<file path="config.mk">
export PLATFORM = ihp-sg13g2
export DESIGN_NAME = uart_report_sched
export DESIGN_NICKNAME = d
export VERILOG_FILES = /design/src/rtl/uart_report_sched.sv
export SDC_FILE = /design/constraint.sdc
export NUM_CORES = 1
export LEC_CHECK = 0
export BUFFER_PORTS_ARGS = -buffer_cell sg13g2_buf_2
export CAP_MARGIN = 20
export CORE_ASPECT_RATIO = 1.5
export CORE_MARGIN = 24
export CORE_UTILIZATION = 25
export DETAILED_ROUTE_END_ITERATION = 10
export GPL_TIMING_DRIVEN = 0
export HOLD_SLACK_MARGIN = 0.15
export PLACE_DENSITY = 0.44
export SETUP_SLACK_MARGIN = 0.05
export SKIP_CTS_REPAIR_TIMING = 1
export SLEW_MARGIN = 20
export SYNTH_ARGS = -nofsm -noshare
export SYNTH_HDL_FRONTEND = slang
export SYNTH_SLANG_ARGS = --single-unit
</file>
<file path="constraint.sdc">
create_clock -name CLK_SYS -period 4.3 [get_ports CLK_SYS]
set_input_delay 0.645 -clock CLK_SYS [delete_from_list [all_inputs] [get_ports CLK_SYS]]
set_output_delay 0.645 -clock CLK_SYS [all_outputs]
set_load 0.05 [all_outputs]
</file>
<file path="src/rtl/uart_report_sched.sv">
// rtl/uart_report_sched.sv - round-robin framer sharing one UART byte transmitter between report sources
// Optional checksum byte enabled by defining UART_REPORT_SCHED_CHKSUM_EN.
module uart_report_sched #(
  parameter int unsigned N_REQ    = 4,
  parameter logic [7:0]  HDR_BYTE = 8'hA5,
  parameter int unsigned BUSY_TO  = 16
) (
  input  logic                 CLK_SYS,
  input  logic                 CLK_RST,
  input  logic [N_REQ-1:0]     req,
  input  logic [32*N_REQ-1:0]  req_data,
  input  logic                 uart_tx_busy,
  output logic                 uart_en,
  output logic [7:0]           uart_din,
  output logic [2:0]           grant_id,
  output logic                 sched_busy,
  output logic [N_REQ-1:0]     req_ovf
);

  localparam int unsigned IW = (N_REQ > 1) ? $clog2(N_REQ) : 1;
  localparam int unsigned CW = $clog2(BUSY_TO) + 1;
`ifdef UART_REPORT_SCHED_CHKSUM_EN
  localparam logic [2:0] LAST_IDX = 3'd6;
`else
  localparam logic [2:0] LAST_IDX = 3'd5;
`endif

  typedef enum logic [1:0] {IDLE, SEND, WAIT_HI, WAIT_LO} state_t;

  state_t            state_q;
  logic [N_REQ-1:0]  pending_q, pending_d;
  logic [N_REQ-1:0]  req_ovf_q, req_ovf_d;
  logic [31:0]       slot_q [N_REQ];
  logic [31:0]       frame_data_q;
  logic [IW-1:0]     last_grant_q;
  logic [IW-1:0]     gnt_idx_d, cand_idx_d;
  int                cand_d;
  logic              gnt_vld_d, capture_d;
  logic [2:0]        grant_id_q, byte_idx_q, nxt_idx_d;
  logic [7:0]        uart_din_q, nxt_byte_d;
  logic              uart_en_q, sched_busy_q;
  logic [CW-1:0]     to_cnt_q;

  // Scan upward from last_grant+1; the lowest offset wins because it is visited last.
  always_comb begin
    gnt_vld_d  = 1'b0;
    gnt_idx_d  = '0;
    cand_d     = 0;
    cand_idx_d = '0;
    for (int k = int'(N_REQ); k >= 1; k--) begin
      cand_d     = (int'(last_grant_q) + k) % int'(N_REQ);
      cand_idx_d = IW'(cand_d);
      if (pending_q[cand_idx_d]) begin
        gnt_vld_d = 1'b1;
        gnt_idx_d = cand_idx_d;
      end
    end
  end

  assign capture_d = (state_q == IDLE) && gnt_vld_d;

  // A post that lands on the slot being captured refills it without counting as overflow.
  always_comb begin
    pending_d = pending_q;
    req_ovf_d = req & pending_q;
    if (capture_d) begin
      pending_d[gnt_idx_d] = 1'b0;
      req_ovf_d[gnt_idx_d] = 1'b0;
    end
    pending_d = pending_d | req;
  end

`ifdef UART_REPORT_SCHED_CHKSUM_EN
  logic [7:0] chksum_d;
  assign chksum_d = {5'b0, grant_id_q} ^ frame_data_q[31:24] ^ frame_data_q[23:16]
                  ^ frame_data_q[15:8] ^ frame_data_q[7:0];
`endif

  always_comb begin
    nxt_idx_d  = byte_idx_q + 3'd1;
    nxt_byte_d = HDR_BYTE;
    case (nxt_idx_d)
      3'd1:    nxt_byte_d = {5'b0, grant_id_q};
      3'd2:    nxt_byte_d = frame_data_q[31:24];
      3'd3:    nxt_byte_d = frame_data_q[23:16];
      3'd4:    nxt_byte_d = frame_data_q[15:8];
      3'd5:    nxt_byte_d = frame_data_q[7:0];
`ifdef UART_REPORT_SCHED_CHKSUM_EN
      3'd6:    nxt_byte_d = chksum_d;
`endif
      default: nxt_byte_d = HDR_BYTE;
    endcase
  end

  always_ff @(posedge CLK_SYS or posedge CLK_RST) begin
    if (CLK_RST) begin
      state_q      <= IDLE;
      pending_q    <= '0;
      req_ovf_q    <= '0;
      for (int i = 0; i < int'(N_REQ); i++) slot_q[i] <= '0;
      frame_data_q <= '0;
      last_grant_q <= IW'(N_REQ - 1);
      grant_id_q   <= '0;
      byte_idx_q   <= '0;
      uart_din_q   <= '0;
      uart_en_q    <= 1'b0;
      sched_busy_q <= 1'b0;
      to_cnt_q     <= '0;
    end else begin
      pending_q <= pending_d;
      req_ovf_q <= req_ovf_d;
      for (int i = 0; i < int'(N_REQ); i++) begin
        if (req[i]) slot_q[i] <= req_data[32*i +: 32];
      end
      uart_en_q <= 1'b0;
      // uart_en is raised on every transition into SEND, so it is high exactly during SEND.
      case (state_q)
        IDLE: begin
          if (gnt_vld_d) begin
            frame_data_q <= slot_q[gnt_idx_d];
            grant_id_q   <= 3'(gnt_idx_d);
            last_grant_q <= gnt_idx_d;
            sched_busy_q <= 1'b1;
            byte_idx_q   <= '0;
            uart_din_q   <= HDR_BYTE;
            uart_en_q    <= 1'b1;
            state_q      <= SEND;
          end
        end
        SEND: begin
          to_cnt_q <= CW'(1);
          state_q  <= WAIT_HI;
        end
        WAIT_HI: begin
          if (uart_tx_busy) begin
            state_q <= WAIT_LO;
          end else if (to_cnt_q == CW'(BUSY_TO - 1)) begin
            uart_en_q <= 1'b1;
            state_q   <= SEND;
          end else begin
            to_cnt_q <= to_cnt_q + CW'(1);
          end
        end
        WAIT_LO: begin
          if (!uart_tx_busy) begin
            if (byte_idx_q == LAST_IDX) begin
              sched_busy_q <= 1'b0;
              state_q      <= IDLE;
            end else begin
              byte_idx_q <= nxt_idx_d;
              uart_din_q <= nxt_byte_d;
              uart_en_q  <= 1'b1;
              state_q    <= SEND;
            end
          end
        end
        default: state_q <= IDLE;
      endcase
    end
  end

  assign uart_en    = uart_en_q;
  assign uart_din   = uart_din_q;
  assign grant_id   = grant_id_q;
  assign sched_busy = sched_busy_q;
  assign req_ovf    = req_ovf_q;

endmodule
</file>
==> run metrics, run 1 <==
outcome=finished, violations left; violated checks=fanout limit; Vias/cell=6.30; die height=375 um; DP Area=19900 um^2; Detail Route Antenna Nets=0; initial drt markers=345; Worst Tran Pin Value=0.395 ns; die area=100000 um^2; crit path kind=reg -> reg; Crit. End Element=register; Ports=152; worst-path fanout max=8; PD cells=336 nW/um^2; CORE AREA=70000 um^2; register area=9410 um^2; Clock Latency Late Sink=0.30 ns; final setup fails=0; Final Core Density=31.6%; Setup TNS Final=0 ns; Port Buffers=145; mapped cell area=17900 um^2; Seq/Total Area, Yosys=52.6%; worst min path class=reg -> reg; Starting Density=25.5%; Vias=7885; Initial DRT Pass Iterations=5; Leakage=3140 nW; total track usage=6.47%; Avg Cell Area, Syn=18.6 um^2; skew final=0.0155 ns; FMAX=502 MHz; vias in the first global route=8431; remaining global-route overflow=0; flops & latches, synth=192; clk buf depth=3; relative slew slack=84.2%; Reg clk slew, reported paths=0.02 ns; die span in x=266 um; Place WS=2.14 ns; Syn Inst Count=958; synth warn=1; WP data arrival=2.17 ns; # rows=85; Peak VDD IR=5400 uV; MaxCap Viol Count=0; Synth cell types=29; Inserted Clock Buffers=49; CTS tree=done; Multi-input gate area=7060 um^2; share of cells above drive strength 1=20.1%; first-pass GRT wire length=69.1 mm; Tcrit/Tclk final=46.3%; # clock sinks=192; synthesized net count=1093; initial antenna violation count=0; final hold vios=0; Power, Total=7.44 mW; DRT Wirelength=49.1 mm; CP required=4.48 ns; Tap Count=0; Max Slew Vio Count=0; Finished Cell Area=22100 um^2; RSZ-0062 raised after global routing=no; CTS root buf=buf_16; gpl congestion=0.504; n_diodes=0; HPWL after detailed placement=40.2 mm; largest net degree at the start of global routing=17; min Tclk post-route=1.99 ns; Fill cells=4612; max-fanout violation count=1; P&R area growth vs syn=23.8%; crit start category=register; Final nets=1388; final worst slack=2.31 ns; DRC viols=0; WL/cell=39.3 um; htree depth=5
==> report_power, final <==
| group | switching, mW | internal (mW) |
|---|---|---|
| logic | 1.14 | 0.994 |
| clock network | 0.654 | 1.65 |
| registers | 0.169 | 2.83 |
==> per-layer routing <==
metal | GRT usage (%) | wire (um) | vias to the layer above
Metal1 | - | - | 4058
Metal2 | 15.7 | 25400 | 3682
Metal3 | 10.6 | 22300 | 145
Metal4 | 0 | 1450 | 0
Metal5 | 0 | 0 | -
==> worst max-delay path, stage by stage (launching register included) <==
cell and delay, ns:
dfrbpq_1 0.18, buf_8 0.07, buf_1 0.14, nand2b_2 0.15, buf_8 0.09, buf_1 0.14
and3_1 0.13, nor3_2 0.11, buf_8 0.15, buf_16 0.09, buf_1 0.24, mux2_1 0.26
a21o_1 0.13
==> state kept, by name, summed over array words and instances, names as in the netlist, 2 cells and up <==
| signal | cells |
|---|---|
| byte_idx_q | 3 |
| slot_q | 128 |
| last_grant_q | 2 |
| to_cnt_q | 5 |
| grant_id | 2 |
| req_ovf | 4 |
| pending_q | 4 |
| uart_din | 8 |
| state_q | 2 |
| frame_data_q | 32 |
==> cells by family (layout without fill, tap and decap cells) <==
kind of cell,after synthesis,count (layout),synth area share (%)
flops,192,192,52.6
other cells,1,1,0.0406
mux,136,136,13.9
buf+inv,135,428,7.78
compound gates,246,246,13.4
simple gates,248,248,12.2
==> final cells by class <==
| cell class | instances | share of cell area, % |
|---|---|---|
| Sequential cell | 192 | 42.5 |
| Multi-Input combinational cell | 630 | 31.9 |
| Clock buffer | 49 | 10.0 |
| Timing Repair Buffer | 244 | 9.19 |
| Buffer | 85 | 5.05 |
| Inverter | 50 | 1.23 |
| Tie cell | 1 | 0.0328 |
==> through the flow <==
stage          instances  hold slack, ns
6_report            1251           0.288
5_1_grt             1251           0.301
4_1_cts             1250           0.293
3_5_place_dp        1201           0.286
3_3_place_gp        1103           0.282
2_1_floorplan        958           0.269
==> cell usage after synthesis, drive strengths merged <==
cell | number | area (um^2)
o21ai | 107 | 971
nor2b | 10 | 90.7
and2 | 3 | 27.2
nand3 | 2 | 18.1
dfrbpq | 192 | 9410
and4 | 7 | 102
inv | 50 | 272
a221oi | 4 | 58.1
nor3 | 23 | 223
and3 | 10 | 127
nand2b | 20 | 187
a22oi | 13 | 141
nand2 | 72 | 523
buf | 85 | 1120
a21oi | 88 | 798
nand3b | 22 | 279
or2 | 6 | 54.4
tielo | 1 | 7.26
nor2 | 72 | 523
mux4 | 1 | 38.1
nor4 | 1 | 21.8
a21o | 34 | 432
mux2 | 135 | 2450
==> path summary, 6_finish.rpt <==
check / cells past startpoint / slack (ns) / start / to
setup reg to reg: 12 / 2.31 / last_grant_q[0] / frame_data_q[20]
max in group asynchronous: 7 / 2.48 / CLK_RST / slot_q[17]
setup / recovery: 12 / 2.31 / last_grant_q[0] / frame_data_q[20]
hold reg to reg: 2 / 0.29 / slot_q[12] / slot_q[12]
hold / removal: 2 / 0.29 / slot_q[12] / slot_q[12]
min in group asynchronous: 4 / 0.98 / CLK_RST / to_cnt_q[0]
==> cell usage in the layout (no fill, tap or decap), drive strengths merged <==
| cell type | synthesis | layout |
|---|---|---|
| mux4 | 1 | 1 |
| nand2 | 72 | 72 |
| and4 | 7 | 7 |
| a21o | 34 | 34 |
| nand2b | 20 | 20 |
| buf | 85 | 378 |
| tielo | 1 | 1 |
| o21ai | 107 | 107 |
| inv | 50 | 50 |
| nand3b | 22 | 22 |
| nor2 | 72 | 72 |
| a221oi | 4 | 4 |
| a22oi | 13 | 13 |
| mux2 | 135 | 135 |
| nor4 | 1 | 1 |
| or2 | 6 | 6 |
| nand3 | 2 | 2 |
| dfrbpq | 192 | 192 |
| a21oi | 88 | 88 |
| nor2b | 10 | 10 |
| and3 | 10 | 10 |
| and2 | 3 | 3 |
| nor3 | 23 | 23 |
Note: power is estimated with default switching activity, not from simulation.
==> run 2, diff against run 1 <==
--- a/config.mk
+++ b/config.mk
@@ -13,7 +13,7 @@
 export DETAILED_ROUTE_END_ITERATION = 10
 export GPL_TIMING_DRIVEN = 0
 export HOLD_SLACK_MARGIN = 0.15
-export PLACE_DENSITY = 0.44
+export PLACE_DENSITY = 0.42
 export SETUP_SLACK_MARGIN = 0.05
 export SKIP_CTS_REPAIR_TIMING = 1
 export SLEW_MARGIN = 20
==> constraint.sdc (replaced) <==
create_clock -name CLK_SYS -period 1.85 [get_ports CLK_SYS]
set_input_delay 0.2775 -clock CLK_SYS [delete_from_list [all_inputs] [get_ports CLK_SYS]]
set_output_delay 0.2775 -clock CLK_SYS [all_outputs]
set_load 0.05 [all_outputs]
==> run metrics, run 2 (same netlist as run 1, synthesis figures left out) <==
outcome=finished, violations left; violated checks=fanout limit; Reg clk slew, reported paths=0.02 ns; final hold vios=0; max reg flops=128; max-fanout violation count=1; die area=100000 um^2; CTS tree=done; HP Start=req_data[49]; Port Buffers=145; remaining global-route overflow=0; share of cells above drive strength 1=19.2%; crit path kind=reg -> reg; R2R setup slack=0.14 ns; Tap Count=0; htree depth=5; family with the most delay on the worst path=buffers and inverters; crit start category=register; first-pass GRT wire length=70.2 mm; Worst Tran Pin Value=0.406 ns; Leakage=3060 nW; r2r endpoint=frame_data_q[20]; clk buf depth=3; vias in the first global route=8620; final setup fails=0; initial antenna violation count=0; Routed Metal3 length=22.8 mm; FMAX=586 MHz; worst reg-to-reg path cell count=12; Detail Route Antenna Nets=0; Setup TNS Final=0 ns; DRT Metal2 WL=27.3 mm; DRT Wirelength=50.7 mm; initial drt markers=345; MaxCap Viol Count=0; WL Metal4=540 um; PD cells=726 nW/um^2; min Tclk post-route=1.71 ns; skew final=0.00954 ns; CORE AREA=70000 um^2; # clock sinks=192; hold worst-path end=slot_q[81]; DRC viols=0; Final Core Density=34.5%; WP data arrival=1.88 ns; P&R area growth vs syn=35.3%; Tcrit/Tclk final=92.2%; die height=375 um; gpl congestion=0.504; largest net degree at the start of global routing=17; Peak VDD IR=11500 uV; hold path cells=3; CP required=2.03 ns; Clock Latency Late Sink=0.30 ns; CP cell instances=buf_8, buf_2, nand2b_2, buf_8, buf_2, and3_1, nor3_2, buf_8, buf_16, buf_4, mux2_2, a21o_1; WL/cell=36.8 um; worst min path class=in -> reg; n_diodes=0; Ports=152; HPWL after detailed placement=40.7 mm; Vias=8355; Reg with most FFs=slot_q; total track usage=6.61%; Vias/cell=6.07; Hold WS=0.181 ns; die span in x=266 um; Non-Filler Instances=1377; relative slew slack=83.8%; CP max stage cell=mux2_2; worst-path fanout max=8; most frequent cells in the layout=dfrbpq_1 (192), buf_2 (177), mux2_1 (134), buf_1 (124), dlygate4sd3_1 (121); CTS root buf=buf_16; most common cell after layout, fill and taps aside=dfrbpq_1; Inserted Clock Buffers=49; Crit. End Element=register; # rows=85; RSZ-0062 raised after global routing=no; cell mode on critical path=buf_8; worst r2r src=last_grant_q[0]; Worst Path Buf+Inv=7; Max Slew Vio Count=0; Largest stage delay, worst path=0.22 ns; Starting Density=25.5%; cell count after placement=1201; Final nets=1514; Initial DRT Pass Iterations=4
-- run 2: changes by cell type in the layout (fill, tap and decap cells not counted) --
cell           delta
dlygate4sd3_1   +121
inv_1             -1
buf_1             -7
mux2_2            +1
mux2_1            -1
inv_4             +1
buf_4             +3
buf_2             +9
-- run 2: how the worst max path moves through the flow --
stage                         start  slack [ns]          endpoint  cells after the start
floorplan                   CLK_RST        0.52     byte_idx_q[0]                      1
CTS                    pending_q[3]       -0.19  frame_data_q[11]                     12
global route           pending_q[3]        0.05        req_ovf[1]                     11
global placement            CLK_RST       -0.13           uart_en                      2
detailed placement     pending_q[3]       -0.18  frame_data_q[11]                     12
finish              last_grant_q[0]        0.14  frame_data_q[20]                     12
-- run 2: through the flow --
step	setup WS, ns	area [um^2]	power, mW
floorplan	0.523	17900	10.3
global placement	-0.125	19200	11.8
detailed placement	-0.181	19900	12.0
CTS	-0.188	22100	17.4
global route	0.0503	24200	18.4
finish	0.144	24200	17.6
-- run 2: cell type report --
cell class                      count  area (um^2)
Timing Repair Buffer              370         4080
Buffer                             85         1120
Sequential cell                   192         9410
Tie cell                            1         7.26
Inverter                           50          278
Multi-Input combinational cell    630         7070
Fill cell                        4463        45800
Clock buffer                       49         2220
-- run 2: worst register-to-register path: stages (launching register included) --
cell	delay [ns]
dfrbpq_1	0.18
buf_8	0.08
buf_2	0.11
nand2b_2	0.13
buf_8	0.08
buf_2	0.11
and3_1	0.11
nor3_2	0.11
buf_8	0.14
buf_16	0.09
buf_4	0.12
mux2_2	0.22
a21o_1	0.12
-- run 2: metal layers --
layer / vias to the layer above / global-route usage [%] / share of wire [%]
Metal5: - / 0 / 0
Metal3: 89 / 10.8 / 45
Metal2: 3962 / 16.0 / 54
Metal1: 4304 / - / -
Metal4: 0 / 0 / 1.1
-- run 2: power breakdown --
part / total (mW) / internal, mW / switching (mW)
registers: 6.98 / 6.57 / 0.405
clock network: 5.39 / 3.84 / 1.55
logic: 5.20 / 2.53 / 2.68
total: 17.6 / 12.9 / 4.63
